`config.mk`:
```
export PLATFORM = ihp-sg13g2
export DESIGN_NAME = alu_arbiter
export DESIGN_NICKNAME = d
export VERILOG_FILES = /design/src/rtl/alu_arbiter.sv
export SDC_FILE = /design/constraint.sdc
export NUM_CORES = 1
export LEC_CHECK = 0
export BUFFER_PORTS_ARGS = -buffer_cell sg13g2_buf_2
export CORE_UTILIZATION = 30
export DETAILED_ROUTE_END_ITERATION = 8
export GPL_TIMING_DRIVEN = 1
export PLACE_DENSITY = 0.53
export SLEW_MARGIN = 5
export SYNTH_ARGS = -nofsm -noshare
export SYNTH_HDL_FRONTEND = slang
export SYNTH_SLANG_ARGS = --single-unit
```
`constraint.sdc`:
```
create_clock -name clk -period 2.3 [get_ports clk]
set_clock_uncertainty 0.15 [all_clocks]
set_input_delay 0.115 -clock clk [delete_from_list [all_inputs] [get_ports clk]]
set_output_delay 0.115 -clock clk [all_outputs]
set_load 0.005 [all_outputs]
```
`src/rtl/alu_arbiter.sv`:
```
// alu_arbiter: two-requester round-robin front end for a shared combinational ALU
module alu_arbiter #(
  parameter int WIDTH = 32
) (
  input  logic             clk,
  input  logic             rst_n,
  input  logic             r0_valid,
  input  logic             r1_valid,
  output logic             r0_ready,
  output logic             r1_ready,
  input  logic [WIDTH-1:0] r0_a,
  input  logic [WIDTH-1:0] r0_b,
  input  logic [WIDTH-1:0] r1_a,
  input  logic [WIDTH-1:0] r1_b,
  input  logic [2:0]       r0_op,
  input  logic [2:0]       r1_op,
  output logic [WIDTH-1:0] alu_a,
  output logic [WIDTH-1:0] alu_b,
  output logic [2:0]       alu_control,
  input  logic [WIDTH-1:0] alu_result,
  input  logic             alu_zero,
  output logic             rsp_valid,
  output logic             rsp_id,
  output logic [WIDTH-1:0] rsp_result,
  output logic             rsp_zero,
  output logic             rsp_err,
  input  logic             rsp_ready,
  output logic [15:0]      gnt_cnt0,
  output logic [15:0]      gnt_cnt1
);
  typedef enum logic [1:0] {IDLE, EXEC, RESP} state_t;
  state_t           state_q, state_d;
  logic             ptr_q, ptr_d;
  logic [WIDTH-1:0] a_q, a_d, b_q, b_d, res_q, res_d;
  logic [2:0]       op_q, op_d;
  logic             id_q, id_d, zero_q, zero_d, err_q, err_d;
  logic [15:0]      cnt0_q, cnt0_d, cnt1_q, cnt1_d;
  logic             gnt0, gnt1, illegal;
  // grant only in IDLE and out of reset; pointer breaks ties when both are valid
  always_comb begin
    gnt0 = rst_n && state_q == IDLE && r0_valid && (!r1_valid || !ptr_q);
    gnt1 = rst_n && state_q == IDLE && r1_valid && (!r0_valid || ptr_q);
    illegal = op_q == 3'b011 || op_q == 3'b111;
  end
  // next-state: latch operands on accept, capture ALU output in EXEC, hold in RESP
  always_comb begin
    state_d = state_q;
    ptr_d   = ptr_q;
    a_d     = a_q;
    b_d     = b_q;
    op_d    = op_q;
    id_d    = id_q;
    res_d   = res_q;
    zero_d  = zero_q;
    err_d   = err_q;
    cnt0_d  = cnt0_q;
    cnt1_d  = cnt1_q;
    case (state_q)
      IDLE: if (gnt0 || gnt1) begin
        state_d = EXEC;
        ptr_d   = gnt0;
        a_d     = gnt1 ? r1_a : r0_a;
        b_d     = gnt1 ? r1_b : r0_b;
        op_d    = gnt1 ? r1_op : r0_op;
        id_d    = gnt1;
        cnt0_d  = cnt0_q + 16'(gnt0);
        cnt1_d  = cnt1_q + 16'(gnt1);
      end
      EXEC: begin
        state_d = RESP;
        res_d   = illegal ? '0 : alu_result;
        zero_d  = !illegal && alu_zero;
        err_d   = illegal;
      end
      RESP:    state_d = rsp_ready ? IDLE : RESP;
      default: state_d = IDLE;
    endcase
  end
  // state register with synchronous active-low reset clearing everything
  always_ff @(posedge clk) begin
    if (!rst_n) begin
      state_q <= IDLE;
      ptr_q   <= 1'b0;
      a_q     <= '0;
      b_q     <= '0;
      op_q    <= '0;
      id_q    <= 1'b0;
      res_q   <= '0;
      zero_q  <= 1'b0;
      err_q   <= 1'b0;
      cnt0_q  <= '0;
      cnt1_q  <= '0;
    end else begin
      state_q <= state_d;
      ptr_q   <= ptr_d;
      a_q     <= a_d;
      b_q     <= b_d;
      op_q    <= op_d;
      id_q    <= id_d;
      res_q   <= res_d;
      zero_q  <= zero_d;
      err_q   <= err_d;
      cnt0_q  <= cnt0_d;
      cnt1_q  <= cnt1_d;
    end
  end
  assign r0_ready    = gnt0;
  assign r1_ready    = gnt1;
  assign alu_a       = a_q;
  assign alu_b       = b_q;
  assign alu_control = op_q;
  assign rsp_valid   = state_q == RESP;
  assign rsp_id      = id_q;
  assign rsp_result  = res_q;
  assign rsp_zero    = zero_q;
  assign rsp_err     = err_q;
  assign gnt_cnt0    = cnt0_q;
  assign gnt_cnt1    = cnt1_q;
endmodule

```
==> results.py, run 1 <==
metrics = {
    "logic_synthesis": {
        "ys_seq_area_share_pct": 51.0,
        "synth_top_area_cell": "dfrbpq_1",
        "netlist_area_um2": 13200,
        "synth_top_area_share_pct": 51.0,
        "yosys_warnings": 1,
        "synth.distinct_cells": 33,
        "syn_inst": 767,
        "synth_flop_cell": "dfrbpq_1",
        "yosysMostFrequentCell": "inv_1",
        "ys_top_cells_by_count": "inv_1 (146), dfrbpq_1 (137), o21ai_1 (75)",
        "synth_seq_cells": 137,
        "yosys-top-cells-area": "dfrbpq_1 (51%), mux2_1 (9.6%), a21oi_2 (7.2%), inv_1 (6.0%), o21ai_1 (5.2%)",
        "avgSynthCellArea_um2": 17.2,
    },
    "clock_tree": {
        "cts_buffers": 49,
        "clock-root-buffer": "buf_8",
        "cts.sinks": 137,
        "clk_latency_ps": 360,
        "clk_pin_slew_ps": 30,
        "htree_num_levels": 5,
        "cts_tree": "done",
        "clockBufferDepth": 3,
    },
    "place": {
        "place_congestion": 0.580,
        "hpwl_mm": 27.4,
        "post-place-cells": 1239,
        "place_worst_setup_slack_ps": 592,
        "io_buffers": 308,
    },
    "drt": {
        "post_drt_wl_per_cell_um": 24.6,
        "via_count": 7100,
        "wl_metal2_mm": 18.8,
        "drc": 0,
        "wl_mm": 36.5,
        "drtIter0Drc": 282,
        "ant_nets": 0,
        "wl_metal3_mm": 17.4,
        "drt_first_pass_iters": 4,
        "routed-wl-metal4_um": 306,
        "viasPerCell": 4.78,
    },
    "global_route": {
        "overflow": 0,
        "grt_max_degree": 17,
        "grt_pass1_vias": 7756,
        "antenna_found_initial": 0,
        "track_usage_pct": 7.99,
        "grt_pass1_wl_mm": 54.6,
    },
    "sta": {
        "min_period_over_period_pct": 91.3,
        "hold_viol_final": 0,
        "fin_tns_setup_ps": 0,
        "fin_crit_ps": 2100,
        "rsz0062_at_grt": "no",
        "max_slew_margin_pct": 88.5,
        "setup_violations": 0,
        "finalMaxSlewViolations": 0,
        "fin_ws_ps": 200,
        "fmax_mhz": 476,
        "fanout_violations": 1,
        "tightest_slew_ps": 289,
    },
    "die": {
        "fp.dieW_um": 245,
        "ios": 309,
        "core_area_um2": 43400,
        "taps": 0,
        "start_util_pct": 30.3,
        "dieArea_um2": 59800,
        "die_h_um": 245,
        "rows": 55,
    },
    "pwr": {
        "power.total_mw": 7.60,
        "powerDensity_nw_per_um2": 352,
        "vdd_ir_drop_max_mv": 8.97,
        "leakage_nw": 1530,
    },
    "run": {
        "drv_cap": 0,
    },
    "status": {
        "violations": "max-fanout violations",
        "status": "finished, violations left",
    },
    "worst_hold_path": {
        "hp-class": "reg2reg",
    },
    "critical_path": {
        "criticalPathCategory": "reg2reg",
        "cp_data_required_time_ps": 2400,
        "startpoint_type": "flip-flop",
        "critPathArrivalTime_ps": 2200,
        "path_max_fanout": 8,
        "end_kind": "flip-flop",
    },
    "layout": {
        "diodes": 0,
        "nNetsFinal": 1649,
        "area_growth_pct": 64.1,
        "drive_above_1_share_pct": 30.5,
        "finalNonFillerCells": 1484,
    },
}
## routing by layer
layer   share of wire [%]  vias up  global-route usage, %
Metal3                 48       55                   13.7
Metal5                  0        -                      0
Metal2                 51     3121                   18.7
Metal4               0.84        0                      0
Metal1                  -     3924                      -
## sequential cells by signal, indices dropped and copies added (netlist names), 2 cells and up
register	cells
state_q	2
rsp_result	32
gnt_cnt0	16
alu_a	32
alu_b	32
gnt_cnt1	16
alu_control	3
## cells in the final DEF (no fill, tap or decap), types with 2 or more instances in the layout
| cell | netlist | final |
|---|---|---|
| buf_2 | 10 | 314 |
| dlygate4sd3_1 | 0 | 185 |
| inv_1 | 146 | 155 |
| dfrbpq_1 | 137 | 137 |
| tiehi | 1 | 137 |
| buf_1 | 35 | 77 |
| o21ai_1 | 75 | 75 |
| mux2_1 | 70 | 70 |
| a21oi_2 | 65 | 65 |
| nor2_1 | 61 | 61 |
| a22oi_1 | 33 | 33 |
| buf_8 | 7 | 33 |
| and2_1 | 20 | 20 |
| mux2_2 | 18 | 18 |
| buf_16 | 0 | 16 |
| nor3_1 | 14 | 14 |
| a21oi_1 | 11 | 11 |
| nand4_1 | 10 | 10 |
| nand2_1 | 9 | 9 |
| nand3_1 | 9 | 9 |
| nor4_1 | 5 | 5 |
| nor2b_1 | 4 | 4 |
| nand2b_1 | 3 | 3 |
| and3_1 | 3 | 3 |
| xnor2_1 | 3 | 3 |
| nand3b_1 | 3 | 3 |
| buf_4 | 4 | 3 |
| or2_1 | 2 | 2 |
| or3_1 | 2 | 2 |
| and4_1 | 2 | 2 |
## per-stage QoR
| step | cell area (um^2) | utilization [%] | hold slack, ps |
|---|---|---|---|
| final | 21600 | 49.8 | 151 |
| after global placement | 17000 | 39.2 | 138 |
| after floorplan | 14200 | - | 79.3 |
| after detailed placement | 17000 | 39.2 | 140 |
| after CTS | 21600 | 49.7 | 124 |
| after global routing | 21600 | 49.8 | 129 |
## final timing paths
check        startpoint         to  slack [ps]  cells after the start
max          state_q[1]  alu_b[21]         200                     10
min              rsp_id     rsp_id         150                      2
max reg2reg  state_q[1]  alu_b[21]         200                     10
min reg2reg      rsp_id     rsp_id         150                      2
## cell families after synthesis
kind of cell,count (synthesis),share of synthesized area [%]
AO/OA/AOI/OAI,185,15.9
buffers and inverters,204,10.5
multiplexers,88,12.4
XOR/XNOR,4,0.441
AND/OR/NAND/NOR,148,9.76
flip-flops,137,51.0
other,1,0.0551
## area by class of cell
type / count / area (um^2)
clock buffers: 49 / 1500
inverters: 148 / 813
multi-input cells: 425 / 5070
flip-flops and latches: 137 / 6710
repair buffers: 579 / 6470
fillers: 2538 / 21800
clock inverters: 9 / 49.0
tie cells: 137 / 994
## what timing repair did
action / in CTS / in global routing
hold buffers: 185 / 0
gates resized for setup: 0 / 0
endpoints found under the hold margin: 104 / 0
endpoints found under the setup margin: 0 / 7
setup buffers: 0 / 2
## where the power goes
group | internal, mW | switching, mW
clock | 2.07 | 0.906
combinational | 0.639 | 0.439
sequential | 3.47 | 0.0677
total | 6.18 | 1.41
## worst max-delay path: stages, from the launching register on
cell	delay, ps
dfrbpq_1	200
nor2_2	90
nand4_1	90
buf_2	120
buf_2	90
buf_1	100
buf_1	170
o21ai_1	130
dlygate4sd3_1	420
a21oi_2	30
dlygate4sd3_1	380
No activity file was read; power rests on OpenSTA's default activity.
==> run 2: changes to the inputs <==
--- a/config.mk
+++ b/config.mk
@@ -9,7 +9,7 @@
 export CORE_UTILIZATION = 30
 export DETAILED_ROUTE_END_ITERATION = 8
 export GPL_TIMING_DRIVEN = 1
-export PLACE_DENSITY = 0.53
+export PLACE_DENSITY = 0.55
 export SLEW_MARGIN = 5
 export SYNTH_ARGS = -nofsm -noshare
 export SYNTH_HDL_FRONTEND = slang
==> constraint.sdc (replaced) <==
create_clock -name clk -period 1.75 [get_ports clk]
set_clock_uncertainty 0.15 [all_clocks]
set_input_delay 0.0875 -clock clk [delete_from_list [all_inputs] [get_ports clk]]
set_output_delay 0.0875 -clock clk [all_outputs]
set_load 0.005 [all_outputs]
==> run 2 against run 1 <==
- the flow still finishes with violations (max-fanout violations)
- non-clock buffer count fell by 10
- routed wire length rose by 2.0%
- sequential power rose by 31%
- core utilization is 0.20 points lower
- cell count down 0.67%
- global-route usage increased by 0.075 points
- largest power group unchanged
- critical endpoint is now alu_b[6]
==> results.py, run 2 (same netlist as run 1, synthesis figures left out) <==
metrics = {
    "place": {
        "hpwl_mm": 27.1,
        "io_buffers": 308,
        "place_congestion": 0.593,
    },
    "drt": {
        "drt_first_pass_iters": 5,
        "wl_mm": 37.2,
        "drc": 0,
        "routed-wl-metal4_um": 570,
        "drtIter0Drc": 256,
        "wl_metal3_mm": 17.5,
        "post_drt_wl_per_cell_um": 25.3,
        "wl_metal2_mm": 19.1,
        "viasPerCell": 4.89,
        "via_count": 7215,
        "ant_nets": 0,
    },
    "critical_path": {
        "cpPeakStageDelay_ps": 370,
        "crit_family": "buffers and inverters",
        "r2r_start": "state_q[1]",
        "cp-startpoint": "r1_valid",
        "crit_chain": "dlygate4sd3_1 -> buf_2 -> nand2_1 -> nand4_1 -> buf_2 -> inv_4 -> buf_4 -> buf_1 -> mux2_1 -> a21oi_2 -> dlygate4sd3_1",
        "path_max_fanout": 8,
        "crit_buf_inv": 7,
        "critPathArrivalTime_ps": 1770,
        "cpMaxStageDelayCell": "dlygate4sd3_1",
        "startpoint_type": "input port",
        "criticalPathCategory": "in2reg",
        "end_kind": "flip-flop",
        "cp_data_required_time_ps": 1840,
    },
    "die": {
        "die_h_um": 245,
        "dieArea_um2": 59800,
        "start_util_pct": 30.3,
        "core_area_um2": 43400,
        "taps": 0,
        "fp.dieW_um": 245,
        "ios": 309,
        "rows": 55,
    },
    "pwr": {
        "swShare_pct": 18.6,
        "leakage_nw": 1550,
        "internal_power_mw": 8.05,
        "p_sw_mw": 1.83,
        "clkPwrFrac_pct": 39.4,
        "powerDensity_nw_per_um2": 459,
        "vdd_ir_drop_max_mv": 7.06,
        "power.total_mw": 9.88,
        "seqPwrFrac_pct": 47.1,
        "p_comb_share_pct": 13.5,
    },
    "global_route": {
        "grt_pass1_vias": 7822,
        "grt_pass1_wl_mm": 54.8,
        "track_usage_pct": 8.07,
        "antenna_found_initial": 0,
        "overflow": 0,
        "grt_max_degree": 17,
    },
    "status": {
        "violations": "max-fanout violations",
        "status": "finished, violations left",
    },
    "sta": {
        "finalMaxSlewViolations": 0,
        "fin_tns_setup_ps": 0,
        "fanout_violations": 1,
        "max_slew_margin_pct": 83.7,
        "fin_crit_ps": 1670,
        "hold_viol_final": 0,
        "rsz0062_at_grt": "no",
        "tightest_slew_ps": 409,
        "fmax_mhz": 598,
        "min_period_over_period_pct": 95.6,
        "setup_violations": 0,
    },
    "clock_tree": {
        "cts_tree": "done",
        "postCtsResizedCells": 0,
        "clk_latency_ps": 360,
        "cts_buffers": 49,
        "cts.sinks": 137,
        "clock-root-buffer": "buf_8",
        "clk_pin_slew_ps": 20,
        "clockBufferDepth": 3,
        "htree_num_levels": 5,
    },
    "layout": {
        "area_growth_pct": 63.5,
        "final_common_cell": "buf_2",
        "multiInputGateArea_um2": 5070,
        "fillers": 2457,
        "regArea_um2": 6710,
        "diodes": 0,
        "nNetsFinal": 1639,
        "drive_above_1_share_pct": 31.2,
        "final_cell_mix": "buf_2 (319), dlygate4sd3_1 (178), inv_1 (155)",
    },
    "worst_hold_path": {
        "worstHoldStart": "alu_result[22]",
        "hp-class": "in2reg",
    },
    "run": {
        "drv_cap": 0,
    },
}
==> run 2: cell types whose count changed in the layout (fill, tap and decap cells not counted) <==
cell           delta
buf_8             +2
dlygate4sd3_1     -7
buf_4             +1
buf_2             +5
buf_1            -11
==> run 2: layout make-up <==
| class | instances | share of cell area [%] |
|---|---|---|
| inverters | 148 | 3.78 |
| flip-flops and latches | 137 | 31.2 |
| clock buffers | 49 | 6.99 |
| multi-input cells | 425 | 23.5 |
| clock inverters | 9 | 0.228 |
| tie cells | 137 | 4.62 |
| repair buffers | 569 | 29.7 |
==> run 2: power by group through the flow <==
stage          Clock (mW)  Combinational (mW)  Sequential [mW]
4_1_cts              3.98                1.33             4.65
2_1_floorplan           0               0.608             4.67
3_3_place_gp            0                1.06             4.69
3_5_place_dp            0                1.06             4.69
6_report             3.89                1.34             4.65
5_1_grt              4.15                1.46             4.67
==> run 2: repair_timing <==
action                     4_1_cts  5_1_grt
setup endpoints to repair        0        3
hold buffers                   178        0
hold endpoints to repair       106        0
setup buffers                    0        1
==> run 2: worst paths after layout <==
path	to	slack (ps)	cells after the start
worst max-delay path	alu_b[6]	80	11
worst max register to register	alu_b[6]	80	9
worst min-delay path	rsp_result[22]	130	4
worst min register to register	rsp_id	150	2
==> run 2: worst register-to-register path: stages, from the launching register on <==
cell,delay [ps]
dfrbpq_1,190
nor2_2,90
nand4_1,110
buf_2,120
inv_4,30
buf_4,120
buf_1,120
mux2_1,190
a21oi_2,70
dlygate4sd3_1,370
==> run 2: through the flow <==
step | hold WS (ps) | worst slack [ps] | utilization, % | cells | area (um^2)
2_1_floorplan | 51.8 | 523 | - | 903 | 14200
3_3_place_gp | 116 | 284 | 39.3 | 1237 | 17100
3_5_place_dp | 120 | 243 | 39.3 | 1237 | 17100
4_1_cts | 102 | 28.8 | 49.6 | 1473 | 21500
5_1_grt | 96.5 | 3.90 | 49.6 | 1474 | 21500
6_report | 134 | 76.5 | 49.6 | 1474 | 21500
==> run 2: per-layer routing <==
metal   track usage, %  share of wire (%)  up-vias
Metal1               -                  -     3901
Metal2            18.9                 51     3228
Metal3            13.6                 47       86
Metal4           0.190                1.5        0
Metal5               0                  0        -
==> run 3: changes to the inputs <==
--- a/config.mk
+++ b/config.mk
@@ -9,7 +9,8 @@
 export CORE_UTILIZATION = 30
 export DETAILED_ROUTE_END_ITERATION = 8
 export GPL_TIMING_DRIVEN = 1
-export PLACE_DENSITY = 0.55
+export PLACE_DENSITY = 0.53
+export RECOVER_POWER = 100
 export SLEW_MARGIN = 5
 export SYNTH_ARGS = -nofsm -noshare
 export SYNTH_HDL_FRONTEND = slang
==> constraint.sdc (replaced) <==
create_clock -name clk -period 1.8 [get_ports clk]
set_clock_uncertainty 0.15 [all_clocks]
set_input_delay 0.09 -clock clk [delete_from_list [all_inputs] [get_ports clk]]
set_output_delay 0.09 -clock clk [all_outputs]
set_load 0.005 [all_outputs]
==> run 3 against run 2 <==
- the flow still finishes with violations (max-fanout violations)
- worst setup slack better by 46 ps
- non-clock buffer count is 7 higher
- sequential share of layout area is 0.62 points higher
- critical path depth is 2 lower
- cell count is 0.47% higher
- power is 3.4% lower
- register-to-register slack better by 50 ps
- global-route usage is 0.060 points higher
- flip-flop and latch count stayed put
- critical path type is now reg2reg
==> results.py, run 3 (same netlist as run 1, synthesis figures left out) <==
metrics = {
    "sta": {
        "fin_tns_setup_ps": 0,
        "tightest_slew_ps": 253,
        "fanout_violations": 1,
        "finalMaxSlewViolations": 0,
        "hold_viol_final": 0,
        "fin_crit_ps": 1680,
        "setup_violations": 0,
        "rsz0062_at_grt": "no",
        "min_period_over_period_pct": 93.2,
        "fmax_mhz": 596,
        "max_slew_margin_pct": 89.9,
    },
    "critical_path": {
        "crit_buf_inv": 5,
        "cpMaxStageDelayCell": "dlygate4sd3_1",
        "cpPeakStageDelay_ps": 380,
        "path_max_fanout": 7,
        "critPathArrivalTime_ps": 1780,
        "end_kind": "flip-flop",
        "cp_data_required_time_ps": 1910,
        "crit_chain": "nor2_2 -> nand4_1 -> buf_4 -> buf_1 -> buf_1 -> buf_2 -> o21ai_1 -> a21oi_2 -> dlygate4sd3_1",
        "crit_family": "buffers and inverters",
        "startpoint_type": "flip-flop",
        "worst_path_most_repeated_cell": "buf_1",
        "rrSetupSlack_ps": 120,
        "criticalPathCategory": "reg2reg",
    },
    "pwr": {
        "seqPwrFrac_pct": 47.3,
        "powerDensity_nw_per_um2": 453,
        "leakage_nw": 1550,
        "p_comb_share_pct": 12.7,
        "internal_power_mw": 7.77,
        "swShare_pct": 18.6,
        "p_sw_mw": 1.78,
        "vdd_ir_drop_max_mv": 7.07,
        "clkPwrFrac_pct": 39.9,
    },
    "drt": {
        "ant_nets": 0,
        "via_count": 7311,
        "drt_first_pass_iters": 6,
        "drtIter0Drc": 326,
        "viasPerCell": 4.94,
        "drc": 0,
        "post_drt_wl_per_cell_um": 25.0,
        "wl_mm": 37.0,
    },
    "clock_tree": {
        "cts.sinks": 137,
        "htree_num_levels": 5,
        "cts_tree": "done",
        "cts_buffers": 49,
        "clockBufferDepth": 3,
        "clock-root-buffer": "buf_8",
        "clk_latency_ps": 380,
        "clk_pin_slew_ps": 30,
    },
    "layout": {
        "final_cell_mix": "buf_1 (217), buf_2 (178), dlygate4sd3_1 (176)",
        "final_common_cell": "buf_1",
        "drive_above_1_share_pct": 19.0,
        "diodes": 0,
        "nNetsFinal": 1646,
        "area_growth_pct": 60.3,
        "final_util_pct": 48.6,
    },
    "status": {
        "status": "finished, violations left",
        "violations": "max-fanout violations",
    },
    "global_route": {
        "track_usage_pct": 8.13,
        "grt_pass1_vias": 7888,
        "overflow": 0,
        "grt_pass1_wl_mm": 55.3,
        "antenna_found_initial": 0,
        "grt_max_degree": 17,
    },
    "die": {
        "taps": 0,
        "core_area_um2": 43400,
        "fp.dieW_um": 245,
        "dieArea_um2": 59800,
        "start_util_pct": 30.3,
        "die_h_um": 245,
        "ios": 309,
        "rows": 55,
    },
    "run": {
        "drv_cap": 0,
    },
    "place": {
        "place_congestion": 0.584,
        "io_buffers": 308,
        "hpwl_mm": 27.3,
    },
    "worst_hold_path": {
        "hp-class": "in2reg",
    },
}
run 3: per-stage QoR:
step | setup WS, ps | power, mW | hold WS [ps] | std cells | cell area [um^2]
after CTS | 13.7 | 9.70 | 96.6 | 1478 | 21500
after global routing | 8.58 | 9.96 | 39.2 | 1481 | 21100
after global placement | 249 | 5.58 | 120 | 1243 | 17100
after detailed placement | 175 | 5.59 | 122 | 1243 | 17100
after floorplan | 573 | 5.13 | 54.3 | 903 | 14200
final | 122 | 9.55 | 122 | 1481 | 21100
run 3: cell type report:
class	instances	area (um^2)
Inverter	148	816
Timing Repair Buffer	576	6150
Clock buffer	49	1500
Multi-Input combinational cell	425	4870
Fill cell	2595	22300
Tie cell	137	994
Clock inverter	9	49.0
Sequential cell	137	6710
run 3: path summary, 6_finish.rpt:
| kind | start | endpoint | depth (start not counted) |
|---|---|---|---|
| setup / recovery | state_q[0] | alu_a[5] | 9 |
| hold / removal | alu_result[25] | rsp_result[25] | 4 |
| setup reg to reg | state_q[0] | alu_a[5] | 9 |
| hold reg to reg | rsp_id | rsp_id | 2 |
run 3: tightest hold or removal path, stage by stage:
cell and delay (ps):
dlygate4sd3_1 360, buf_2 80, a22oi_1 60, nor2_1 40
run 3: layer usage:
metal   wire (um)  global-route usage [%]  vias to the layer above
Metal3      17800                    14.0                      110
Metal5          0                       0                        -
Metal1          -                       -                     3919
Metal2      18400                    18.9                     3282
Metal4        702                  0.0731                        0
run 3: timing repair:
| item | CTS | global route |
|---|---|---|
| setup buffers | 0 | 4 |
| endpoints found under the setup margin | 0 | 15 |
| hold buffers | 177 | 0 |
| hold endpoints to repair | 106 | 0 |
| gates resized for setup | 0 | 9 |
run 3: power by group through the flow:
stage / clock network, mW / registers, mW / logic (mW)
3_3_place_gp: 0 / 4.55 / 1.03
6_report: 3.81 / 4.52 / 1.22
3_5_place_dp: 0 / 4.56 / 1.03
4_1_cts: 3.89 / 4.52 / 1.29
5_1_grt: 4.08 / 4.54 / 1.34
2_1_floorplan: 0 / 4.54 / 0.591
